## src/rtl/ripple_cntr_monitor_pkg.sv

```systemverilog
// Shared encodings for the ripple counter monitor: FSM states, ripple width,
// and the modulo-8 successor test used to classify steps.
package ripple_mon_pkg;

  localparam int          RIPPLE_W   = 3;
  localparam logic [2:0]  RIPPLE_MAX = 3'd7;

  typedef enum logic [1:0] {
    SYNC  = 2'd0,
    TRACK = 2'd1,
    FAULT = 2'd2
  } mon_state_e;

  // Legal ripple step: new value is the old one plus one, wrapping 7 -> 0.
  function automatic logic is_next(input logic [RIPPLE_W-1:0] cur,
                                   input logic [RIPPLE_W-1:0] nxt);
    return nxt == (cur + RIPPLE_W'(1));
  endfunction

endpackage

```

## src/rtl/ripple_cntr_monitor_if.sv

```systemverilog
// Control/observation bundle between the ripple monitor and its consumer.
interface ripple_cntr_monitor_if #(parameter int EXT_W = 16);
  import ripple_mon_pkg::*;

  logic                clr;
  logic [RIPPLE_W-1:0] ripple_q;
  logic [RIPPLE_W-1:0] filt_q;
  logic [EXT_W-1:0]    ext_cnt;
  logic                ext_valid;
  logic                tick;
  logic                skip_err;
  logic [1:0]          state;

  modport master (
    output clr, ripple_q,
    input  filt_q, ext_cnt, ext_valid, tick, skip_err, state
  );

  modport slave (
    input  clr, ripple_q,
    output filt_q, ext_cnt, ext_valid, tick, skip_err, state
  );

endinterface

```

## src/rtl/ripple_cntr_monitor_sync_filter.sv

```systemverilog
// Two-flop synchronizer plus a stability filter: a value must persist for
// STABLE_CYC synchronized samples before it is published with a 1-cycle strobe.
module ripple_sync_filter #(
  parameter int W          = 3,
  parameter int STABLE_CYC = 2
) (
  input  logic         clk,
  input  logic         reset,
  input  logic [W-1:0] raw,
  output logic [W-1:0] fval,
  output logic         acc
);

  localparam int CW = $clog2(STABLE_CYC + 1);

  logic [1:0][W-1:0] sync;
  logic [W-1:0]      cand;
  logic [CW-1:0]     cnt;

  always_ff @(posedge clk or posedge reset) begin
    if (reset) begin
      sync <= '0;
      cand <= '0;
      cnt  <= '0;
      fval <= '0;
      acc  <= 1'b0;
    end else begin
      sync[0] <= raw;
      sync[1] <= sync[0];
      // Any change restarts the run; the count saturates once stable.
      if (sync[1] != cand) begin
        cand <= sync[1];
        cnt  <= CW'(1);
      end else if (cnt < CW'(STABLE_CYC)) begin
        cnt <= cnt + CW'(1);
      end
      acc <= 1'b0;
      if (cnt == CW'(STABLE_CYC) && cand != fval) begin
        fval <= cand;
        acc  <= 1'b1;
      end
    end
  end

endmodule

```

## src/rtl/ripple_cntr_monitor.sv

```systemverilog
// Ripple counter monitor: filters the asynchronous 3-bit count, extends it to
// EXT_W bits, pulses tick on ripple wrap and flags illegal steps.
module ripple_cntr_monitor
  import ripple_mon_pkg::*;
#(
  parameter int EXT_W      = 16,
  parameter int STABLE_CYC = 2
) (
  input  logic                  clk,
  input  logic                  reset,
  ripple_cntr_monitor_if.slave  bus
);

  logic [RIPPLE_W-1:0] fval;
  logic                acc;

  ripple_sync_filter #(
    .W          (RIPPLE_W),
    .STABLE_CYC (STABLE_CYC)
  ) u_filt (
    .clk   (clk),
    .reset (reset),
    .raw   (bus.ripple_q),
    .fval  (fval),
    .acc   (acc)
  );

  mon_state_e          st, st_nx;
  logic [RIPPLE_W-1:0] filt, filt_nx;
  logic [EXT_W-1:0]    ext, ext_nx;
  logic                tick_r, tick_nx;
  logic                skip, skip_nx;
  logic                pend, pend_nx;

  always_ff @(posedge clk or posedge reset) begin
    if (reset) begin
      st     <= SYNC;
      filt   <= '0;
      ext    <= '0;
      tick_r <= 1'b0;
      skip   <= 1'b0;
      pend   <= 1'b0;
    end else begin
      st     <= st_nx;
      filt   <= filt_nx;
      ext    <= ext_nx;
      tick_r <= tick_nx;
      skip   <= skip_nx;
      pend   <= pend_nx;
    end
  end

  always_comb begin
    st_nx   = st;
    filt_nx = acc ? fval : filt;
    ext_nx  = ext;
    tick_nx = 1'b0;
    skip_nx = skip;
    pend_nx = pend;
    if (bus.clr) begin
      st_nx   = SYNC;
      ext_nx  = '0;
      skip_nx = 1'b0;
      // An event swallowed by clr still serves as the next baseline.
      pend_nx = acc;
    end else begin
      unique case (st)
        SYNC: begin
          if (acc || pend) begin
            st_nx   = TRACK;
            pend_nx = 1'b0;
          end
        end
        TRACK: begin
          if (acc) begin
            if (is_next(filt, fval)) begin
              ext_nx  = ext + EXT_W'(1);
              tick_nx = (filt == RIPPLE_MAX);
            end else begin
              skip_nx = 1'b1;
              st_nx   = FAULT;
            end
          end
        end
        FAULT: ;
        default: st_nx = SYNC;
      endcase
    end
  end

  assign bus.filt_q    = filt;
  assign bus.ext_cnt   = ext;
  assign bus.ext_valid = (st == TRACK);
  assign bus.tick      = tick_r;
  assign bus.skip_err  = skip;
  assign bus.state     = st;

endmodule
```

## src/flat_wrapper.sv

```systemverilog
// flat-port wrapper written by rule: the top's interface ports become plain ports
module ripple_cntr_monitor_flat import ripple_mon_pkg::*;
#(
  parameter int EXT_W      = 16,
  parameter int STABLE_CYC = 2
)
  (clk, reset, bus_clr, bus_ripple_q, bus_filt_q, bus_ext_cnt, bus_ext_valid, bus_tick, bus_skip_err, bus_state);
  ripple_cntr_monitor_if #(.EXT_W(EXT_W)) bus_i ();
  input  logic clk;
  input  logic reset;
  input wire logic [$bits(bus_i.clr)-1:0] bus_clr;
  input wire logic [$bits(bus_i.ripple_q)-1:0] bus_ripple_q;
  output wire logic [$bits(bus_i.filt_q)-1:0] bus_filt_q;
  output wire logic [$bits(bus_i.ext_cnt)-1:0] bus_ext_cnt;
  output wire logic [$bits(bus_i.ext_valid)-1:0] bus_ext_valid;
  output wire logic [$bits(bus_i.tick)-1:0] bus_tick;
  output wire logic [$bits(bus_i.skip_err)-1:0] bus_skip_err;
  output wire logic [$bits(bus_i.state)-1:0] bus_state;
  assign bus_i.clr = bus_clr;
  assign bus_i.ripple_q = bus_ripple_q;
  assign bus_filt_q = bus_i.filt_q;
  assign bus_ext_cnt = bus_i.ext_cnt;
  assign bus_ext_valid = bus_i.ext_valid;
  assign bus_tick = bus_i.tick;
  assign bus_skip_err = bus_i.skip_err;
  assign bus_state = bus_i.state;
  ripple_cntr_monitor #(.EXT_W(EXT_W), .STABLE_CYC(STABLE_CYC)) u_core (.clk(clk), .reset(reset), .bus(bus_i));
endmodule
```

## config.mk

```make
export PLATFORM = ihp-sg13g2
export DESIGN_NAME = ripple_cntr_monitor_flat
export DESIGN_NICKNAME = d
export VERILOG_FILES = /design/src/rtl/ripple_cntr_monitor_pkg.sv /design/src/rtl/ripple_cntr_monitor_if.sv /design/src/rtl/ripple_cntr_monitor_sync_filter.sv /design/src/rtl/ripple_cntr_monitor.sv /design/src/flat_wrapper.sv
export SDC_FILE = /design/constraint.sdc
export NUM_CORES = 1
export LEC_CHECK = 0
export BUFFER_PORTS_ARGS = -buffer_cell sg13g2_buf_2
export CORE_MARGIN = 24
export CORE_UTILIZATION = 50
export DETAILED_ROUTE_END_ITERATION = 6
export PLACE_DENSITY_LB_ADDON = 0.2
export SLEW_MARGIN = 20
export SYNTH_ARGS = -nofsm -noshare
export SYNTH_HDL_FRONTEND = slang
export SYNTH_SLANG_ARGS = --single-unit
```

## constraint.sdc

```tcl
create_clock -name clk -period 1.1 [get_ports clk]
set_input_delay 0.22 -clock clk [delete_from_list [all_inputs] [get_ports clk]]
set_output_delay 0.22 -clock clk [all_outputs]
set_load 0.02 [all_outputs]
```

==> results.toml, run 1 <==
[critical_path]
r2r_end = "u_core.bus.ext_cnt[6]$_DFFE_PP0P_"
worstPathArrival_ns = 1.32
path_class = "flip-flop to flip-flop"
rr_worst_depth = 8
critPathMaxFanout = 5
r2r-start = "u_core.u_filt.fval[2]$_DFFE_PP0P_"
endpoint_kind = "flip-flop"
cp.required_ns = 1.20
rrSetupSlack_ns = -0.12
start_kind = "flip-flop"

[grt]
first_global_vias = 1585
grt_overflow = 0
grt_pass1_wl_microns = 9820
antenna_found_initial = 0
grt_usage_pct = 5.463
grt_max_degree = 9

[synthesis]
synth_area_sq_um = 3255
synth_area_per_cell_sq_um = 19.26
synthDistinctLibCells = 27
yosys_warnings = 1
synth_seq_cells = 39
postSynthCellCount = 169
synthSimpleGateAreaFrac_pct = 20.46
synth-compound-area-share_pct = 11.32
synth_comb_area_leader = "simple AND/OR/NAND/NOR gates"
muxShareOfSynthArea_pct = 2.899
syn_nets = 175
synthXorXnorAreaFrac_pct = 3.122
synth_top_area_cell = "dfrbpq_1"
yosysTopAreaCellShare_pct = 58.70
ys_top_cells_by_area = "dfrbpq_1, o21ai_1, or3_1"
ys_seq_area_share_pct = 58.70
ys.flop_type = "dfrbpq_1"

[cts]
clock_latency_ns = 0.22
clkSlewWorstSetupHoldPaths_ns = 0.05
clk_root_buffer_cell = "buf_4"
numCtsBuffers = 9
cts_tree = "done"
numClockSinks = 39
hold_buffers = 0
ctsLongestPathBuffers = 2
h-tree-depth = 3

[worst_hold_path]
whs_path_depth = 1
hp-class = "primary input to flip-flop"
hp-start = "bus_ripple_q[0]"
hold_end = "u_core.u_filt.sync[0]$_DFF_PP0_"

[final_layout]
finish.utilization_pct = 70.18
final_common_cell = "buf_1"
num_antenna_cells = 0
final_cell_mix = "buf_1, buf_2, dfrbpq_1"
drive_gt1_share_pct = 28.68
final_nets = 259
area_delta_synth_final_pct = 31.44

[floorplan]
tap_cells = 0
coreArea_sq_um = 6096
row_count = 20
dieWidth_microns = 128.7
die_y_microns = 128.7
start_util_pct = 53.39
dieArea_sq_um = 16560
io_pins = 30

[sta]
max_slew.worst_pin.slew_ns = 0.2424
fin_ws_ns = -0.1198
setup_viol = 19
slew_viol_final = 0
timing.fmax_mhz = 819.8
drv_fanout = 0
rsz0062_at_grt = "true"
maxSlewHeadroom_pct = 90.33
fin_crit_sh_pct = 110.9
fin_worst_skew_ns = 0.005748
period_needed_ns = 1.220
hold_viol = 0

[power]
clockPowerShare_pct = 20.1
p_seq_share_pct = 59.5
switchingPower_mw = 0.6323
peakVddDrop_mv = 4.266
p_per_area_nw_per_um2 = 805.0
leakagePower_nw = 143.5
p_sw_share_pct = 18.36
p_int_mw = 2.812
pwr-share-comb_pct = 20.5

[outcome]
status = "finished with violations"
violations = "negative setup slack"

[route]
drc = 0
drtAntennaViolNets = 0
wire_per_inst_microns = 24.46
via_per_inst = 5.988
drt_iter0_drc = 49
dr.pass1.iters = 4
vias = 1545
drt_wl_total_microns = 6311

[place]
dp_hpwl_microns = 4629
numPortBuffers = 29
dpl_worst_slack_ns = -0.1253
gp_congestion = 0.4828

[flow_run]
cap_violations = 0
==> repair_timing <==
action | CTS | global route
resized for setup | 12 | 18
setup buffers | 5 | 4
pin swaps | 14 | 26
setup endpoints to repair | 17 | 19
==> worst max-delay path: stages (launching register included) <==
cell and delay (ns):
dfrbpq_2 0.19, xnor2_1 0.13, nor2b_2 0.11, a221oi_1 0.22, buf_8 0.15, buf_8 0.08, buf_1 0.06, o21ai_1 0.07
a21oi_1 0.08
==> sequential cells by signal, indices dropped and copies added (netlist names) <==
name / cells
u_core.u_filt.cand: 3
u_core.u_filt.cnt: 2
u_core.bus.skip_err: 1
u_core.bus.ext_cnt: 16
u_core.u_filt.acc: 1
u_core.bus.filt_q: 3
u_core.u_filt.sync: 6
u_core.bus.tick: 1
u_core.u_filt.fval: 3
u_core.pend: 1
u_core.bus.state: 2
==> kinds of logic after synthesis <==
group / after synthesis
DFF: 39
xor gates and xnor gates: 7
buffers and inverters: 14
muxes: 5
and+or+nand+nor: 64
AOI/OAI and AO/OA: 40
==> layer usage <==
layer | wire, microns | track usage, %
Metal2 | 3262 | 13.78
Metal3 | 2832 | 8.430
Metal4 | 216 | 0.3152
Metal5 | 0 | 0
==> final cells by class <==
cell class	count	area [sq um]
multi-input cells	116	1272
clock inverters	1	5.443
repair buffers	83	881.8
inverters	4	23.59
clock buffers	15	174.2
fillers	277	1818
flip-flops and latches	39	1921
==> synthesized netlist by cell type (all sizes together) (3+ instances only) <==
cell type,number
a21oi,18
and3,3
buf,10
dfrbpq,39
inv,4
mux2,5
nand2,14
nand2b,4
nand3,5
nand4,5
nor2,3
nor3,4
nor4,3
o21ai,21
or3,16
xor2,5
==> worst max path at each step <==
stage                                            from  slack, ns                                 end
finish              u_core.u_filt.fval[2]$_DFFE_PP0P_      -0.12   u_core.bus.ext_cnt[6]$_DFFE_PP0P_
global route        u_core.u_filt.fval[2]$_DFFE_PP0P_      -0.16   u_core.bus.ext_cnt[7]$_DFFE_PP0P_
CTS                 u_core.u_filt.fval[2]$_DFFE_PP0P_      -0.09   u_core.bus.ext_cnt[8]$_DFFE_PP0P_
detailed placement   u_core.bus.filt_q[2]$_DFFE_PP0P_      -0.13   u_core.bus.ext_cnt[8]$_DFFE_PP0P_
global placement     u_core.bus.filt_q[2]$_DFFE_PP0P_      -0.04  u_core.bus.ext_cnt[13]$_DFFE_PP0P_
floorplan                 u_core.u_filt.acc$_DFF_PP0_      -0.04  u_core.bus.ext_cnt[11]$_DFFE_PP0P_
==> stage by stage <==
stage / cells / setup TNS (ns) / hold slack, ns / total power, mW / cell area [sq um]
5_1_grt: 258 / -2.478 / 0.05369 / 3.564 / 4278
3_5_place_dp: 233 / -1.338 / 0.1842 / 2.479 / 3816
2_1_floorplan: 169 / -0.08513 / 0.1836 / 2.278 / 3270
6_report: 258 / -1.749 / 0.08392 / 3.444 / 4278
3_3_place_gp: 233 / -0.3522 / 0.1847 / 2.456 / 3816
4_1_cts: 254 / -1.068 / 0.07061 / 3.275 / 4110
==> power groups by stage <==
stage | Clock (mW) | Sequential [mW] | Combinational [mW]
after floorplan | 0 | 2.07 | 0.204
after global placement | 0 | 2.06 | 0.397
after detailed placement | 0 | 2.06 | 0.415
after CTS | 0.710 | 2.04 | 0.525
after global routing | 0.766 | 2.05 | 0.743
final | 0.692 | 2.05 | 0.705
(Power assumes the default switching activity.)
==> inputs of run 2 (changes only) <==
BUFFER_PORTS_ARGS = default   (was -buffer_cell sg13g2_buf_2)
CORE_UTILIZATION = 55   (was 50)
DONT_BUFFER_PORTS = 1   (was default)
==> results.toml, run 2 (synthesized netlist as in run 1, its figures left out) <==
[critical_path]
cp.required_ns = 1.21
path_class = "flip-flop to flip-flop"
rrSetupSlack_ns = -0.11
cp-endpoint = "u_core.bus.ext_cnt[11]$_DFFE_PP0P_"
endpoint_kind = "flip-flop"
critPathMaxFanout = 5
r2r-start = "u_core.bus.state[1]$_DFFE_PP0P_"
rr_worst_depth = 9
worstPathArrival_ns = 1.32
start_kind = "flip-flop"
r2r_end = "u_core.bus.ext_cnt[11]$_DFFE_PP0P_"
startpoint = "u_core.bus.state[1]$_DFFE_PP0P_"

[route]
drtAntennaViolNets = 0
wl_metal4_microns = 182
vias = 1511
drt_wl_total_microns = 6056
highest_layer = "Metal4"
drc = 0
drt_iter0_drc = 109
wire_per_inst_microns = 25.13
dr.pass1.iters = 4
wl_metal3_microns = 2655
via_per_inst = 6.270
wl_metal2_microns = 3218

[cts]
cts_tree = "done"
clkSlewWorstSetupHoldPaths_ns = 0.04
numClockSinks = 39
h-tree-depth = 3
ctsLongestPathBuffers = 2
clock_latency_ns = 0.23
numCtsBuffers = 9
clk_root_buffer_cell = "buf_4"

[final_layout]
drive_gt1_share_pct = 21.16
largest_register_ff_count = 16
fin_cells = 241
finish.utilization_pct = 73.98
final_cell_mix = "buf_1, dfrbpq_1, o21ai_1"
final_common_cell = "buf_1"
n_fill_cell = 235
num_antenna_cells = 0
area_delta_synth_final_pct = 25.36
final_nets = 242

[grt]
grt_usage_pct = 5.390
antenna_found_initial = 0
grt_overflow = 0
grt_max_degree = 23
first_global_vias = 1491
grt_pass1_wl_microns = 9489

[power]
total_power_mw = 3.274
peakVddDrop_mv = 7.340
leakagePower_nw = 117.2
p_per_area_nw_per_um2 = 802.2

[place]
gp_congestion = 0.5182
numPortBuffers = 0
placed_cells = 207
dp_hpwl_microns = 4216

[sta]
fin_worst_skew_ns = 0.005999
drv_fanout = 0
max_slew.worst_pin.slew_ns = 0.2342
slew_viol_final = 0
rsz0062_at_grt = "true"
setup_viol = 17
fin_ws_ns = -0.1067
period_needed_ns = 1.207
maxSlewHeadroom_pct = 90.66
fin_crit_sh_pct = 109.7
hold_viol = 0
timing.fmax_mhz = 828.7

[worst_hold_path]
hp-class = "primary input to flip-flop"

[outcome]
status = "finished with violations"
violations = "negative setup slack"

[floorplan]
die_y_microns = 124.9
row_count = 19
io_pins = 30
coreArea_sq_um = 5516
start_util_pct = 59.01
dieArea_sq_um = 15610
dieWidth_microns = 124.9
tap_cells = 0

[flow_run]
cap_violations = 0
run 2: worst min path at each step:
stage                               startpoint                                end  cells past startpoint
2_1_floorplan  u_core.u_filt.sync[0]$_DFF_PP0_    u_core.u_filt.sync[3]$_DFF_PP0_                      0
3_3_place_gp   u_core.u_filt.sync[1]$_DFF_PP0_    u_core.u_filt.sync[4]$_DFF_PP0_                      0
4_1_cts                        bus_ripple_q[1]    u_core.u_filt.sync[1]$_DFF_PP0_                      0
6_report                               bus_clr    u_core.bus.state[1]$_DFFE_PP0P_                      1
3_5_place_dp   u_core.u_filt.sync[2]$_DFF_PP0_    u_core.u_filt.sync[5]$_DFF_PP0_                      0
5_1_grt                                bus_clr  u_core.bus.ext_cnt[2]$_DFFE_PP0P_                      1
run 2: repair_timing:
item / CTS / global route
pin swaps: 22 / 13
resized for setup: 18 / 11
setup buffers: 7 / 9
hold buffers: 0 / 3
setup endpoints to repair: 19 / 19
endpoints found under the hold margin: 0 / 3
run 2: layout make-up:
class / count / area (sq um) / share of cell area [%]
timing repair buffer: 66 / 647.7 / 15.87
inverter: 4 / 23.59 / 0.5780
sequential: 39 / 1921 / 47.09
clock buffer: 15 / 174.2 / 4.269
multi-input combinational: 116 / 1308 / 32.06
clock inverter: 1 / 5.443 / 0.1334
run 2: routing by layer:
metal	up-vias	global-route usage, %
Metal5	-	0
Metal2	686	13.36
Metal3	49	8.719
Metal4	0	0
Metal1	776	-
run 2: power breakdown:
part | switching [mW] | internal [mW] | total (mW)
sequential | 0.0445 | 2.00 | 2.05
clock | 0.331 | 0.364 | 0.694
combinational | 0.219 | 0.315 | 0.534
total | 0.595 | 2.68 | 3.27
run 2: worst max-delay path, cell delays in order, from the launching register on:
cell and delay, ns:
dfrbpq_2 0.19, nand3b_1 0.10, buf_4 0.10, nor4_2 0.11
buf_2 0.13, nand4_1 0.09, buf_2 0.11, buf_1 0.07
o21ai_1 0.11, a21oi_1 0.08
run 2: through the flow:
step / hold slack [ns] / instance area [sq um] / TNS [ns] / worst slack [ns]
floorplan: 0.1836 / 3270 / -0.08513 / -0.04233
global placement: 0.1840 / 3578 / -0.2879 / -0.05136
detailed placement: 0.1878 / 3578 / -1.589 / -0.1358
CTS: 0.01575 / 3930 / -0.9385 / -0.08153
global route: 0.03936 / 4081 / -2.461 / -0.1916
finish: 0.04562 / 4081 / -1.121 / -0.1067
==> inputs of run 3 (changes only) <==
clock period = 1.2 ns   (was 1.1 ns; I/O delays follow)
==> results.toml, run 3 (synthesized netlist as in run 1, its figures left out) <==
[cts]
clkSlewWorstSetupHoldPaths_ns = 0.04
clk_root_buffer_cell = "buf_4"
numClockSinks = 39
h-tree-depth = 3
cts_tree = "done"
numCtsBuffers = 9
clock_latency_ns = 0.22
ctsLongestPathBuffers = 2
hold_buffers = 0

[place]
gp_congestion = 0.5096
dp_hpwl_microns = 4251
dpl_worst_slack_ns = -0.04442
dpl-instance-area_sq_um = 3466
numPortBuffers = 0

[sta]
fin_worst_skew_ns = 0.006721
timing.fmax_mhz = 847.5
fin_tns_setup_ns = 0
setup_viol = 0
period_needed_ns = 1.180
drv_fanout = 0
hold_viol = 0
rsz0062_at_grt = "true"
max_slew.worst_pin.slew_ns = 0.2262
maxSlewHeadroom_pct = 90.98
fin_crit_sh_pct = 98.33
fin_ws_ns = 0.02000
slew_viol_final = 0

[route]
drc = 0
drt_iter0_drc = 72
drt_wl_total_microns = 5582
wl_metal3_microns = 2582
highest_layer = "Metal4"
wire_per_inst_microns = 26.58
wl_metal2_microns = 2877
via_per_inst = 6.519
drtAntennaViolNets = 0
vias = 1369
dr.pass1.iters = 4
wl_metal4_microns = 122

[floorplan]
dieArea_sq_um = 15610
dieWidth_microns = 124.9
start_util_pct = 59.01
die_y_microns = 124.9
coreArea_sq_um = 5516
tap_cells = 0
io_pins = 30
row_count = 19

[final_layout]
num_antenna_cells = 0
final_common_cell = "dfrbpq_1"
largest_register_ff_count = 16
n_fill_cell = 260
seqCellArea_sq_um = 1914
stdcell_area_sq_um = 3716
area_delta_synth_final_pct = 14.16
drive_gt1_share_pct = 14.76
final_nets = 217
final_cell_mix = "dfrbpq_1, buf_1, o21ai_1"
multiInputGateArea_sq_um = 1256

[power]
pwr-share-comb_pct = 13.1
p_int_mw = 2.300
peakVddDrop_mv = 5.492
p_sw_share_pct = 17.80
p_seq_share_pct = 67.2
leakagePower_nw = 132.9
switchingPower_mw = 0.4981
clockPowerShare_pct = 19.7
p_per_area_nw_per_um2 = 753.1
total_power_mw = 2.798

[grt]
grt_pass1_wl_microns = 9187
first_global_vias = 1389
grt_overflow = 0
grt_usage_pct = 5.274
antenna_found_initial = 0
grt_max_degree = 23

[critical_path]
worstPathArrival_ns = 1.27
start_kind = "flip-flop"
cp.required_ns = 1.29
endpoint_kind = "flip-flop"
path_class = "flip-flop to flip-flop"
rr_worst_depth = 7
critPathMaxFanout = 5

[flow_run]
cap_violations = 0

[worst_hold_path]
hp-class = "primary input to flip-flop"
whs_path_depth = 0

[outcome]
status = "finished, final reports clean"
[run 3: power groups by stage]
stage / combinational (mW) / clock [mW] / sequential, mW
global placement: 0.267 / 0 / 1.89
finish: 0.368 / 0.551 / 1.88
detailed placement: 0.277 / 0 / 1.89
global route: 0.401 / 0.617 / 1.88
floorplan: 0.184 / 0 / 1.90
CTS: 0.303 / 0.565 / 1.88
[run 3: routing by layer]
metal	global-route usage (%)	up-vias
Metal1	-	717
Metal2	13.19	618
Metal3	8.447	34
Metal4	0	0
Metal5	0	-
[run 3: worst paths after layout]
| kind | end | slack, ns | startpoint |
|---|---|---|---|
| worst max register to register | u_core.bus.ext_cnt[11]$_DFFE_PP0P_ | 0.02 | u_core.u_filt.acc$_DFF_PP0_ |
| worst min register to register | u_core.u_filt.sync[5]$_DFF_PP0_ | 0.19 | u_core.u_filt.sync[2]$_DFF_PP0_ |
| max in group asynchronous | u_core.bus.tick$_DFF_PP0_ | 0.58 | reset |
| worst max-delay path | u_core.bus.ext_cnt[11]$_DFFE_PP0P_ | 0.02 | u_core.u_filt.acc$_DFF_PP0_ |
| worst min-delay path | u_core.u_filt.sync[2]$_DFF_PP0_ | 0.05 | bus_ripple_q[2] |
| min in group asynchronous | u_core.u_filt.fval[0]$_DFFE_PP0P_ | 0.33 | reset |
[run 3: cell type report]
class                           instances  share of cell area, %
Clock buffer                            9                  3.516
Sequential cell                        39                  51.51
Clock inverter                          1                 0.1465
Inverter                                4                 0.5859
Timing Repair Buffer                   41                  10.45
Multi-Input combinational cell        116                  33.79
[run 3: per-stage QoR]
step	hold WS (ns)	util, %	cells
floorplan	0.1836	-	169
detailed placement	0.1853	62.83	196
global route	0.02282	67.37	210
global placement	0.1838	62.83	196
finish	0.05178	67.37	210
CTS	0.04231	65.99	207
[run 3: worst max-delay path, stage by stage, from the launching register on]
cell and delay [ns]:
dfrbpq_1 0.19, nand3b_1 0.10, buf_4 0.11, nor4_2 0.13
buf_2 0.14, nand4_1 0.14, or3_1 0.16, a21oi_1 0.07
[run 3: timing repair]
item	CTS	global route
setup buffers	1	3
pin swaps	3	9
endpoints found under the setup margin	12	16
gates resized for setup	7	10
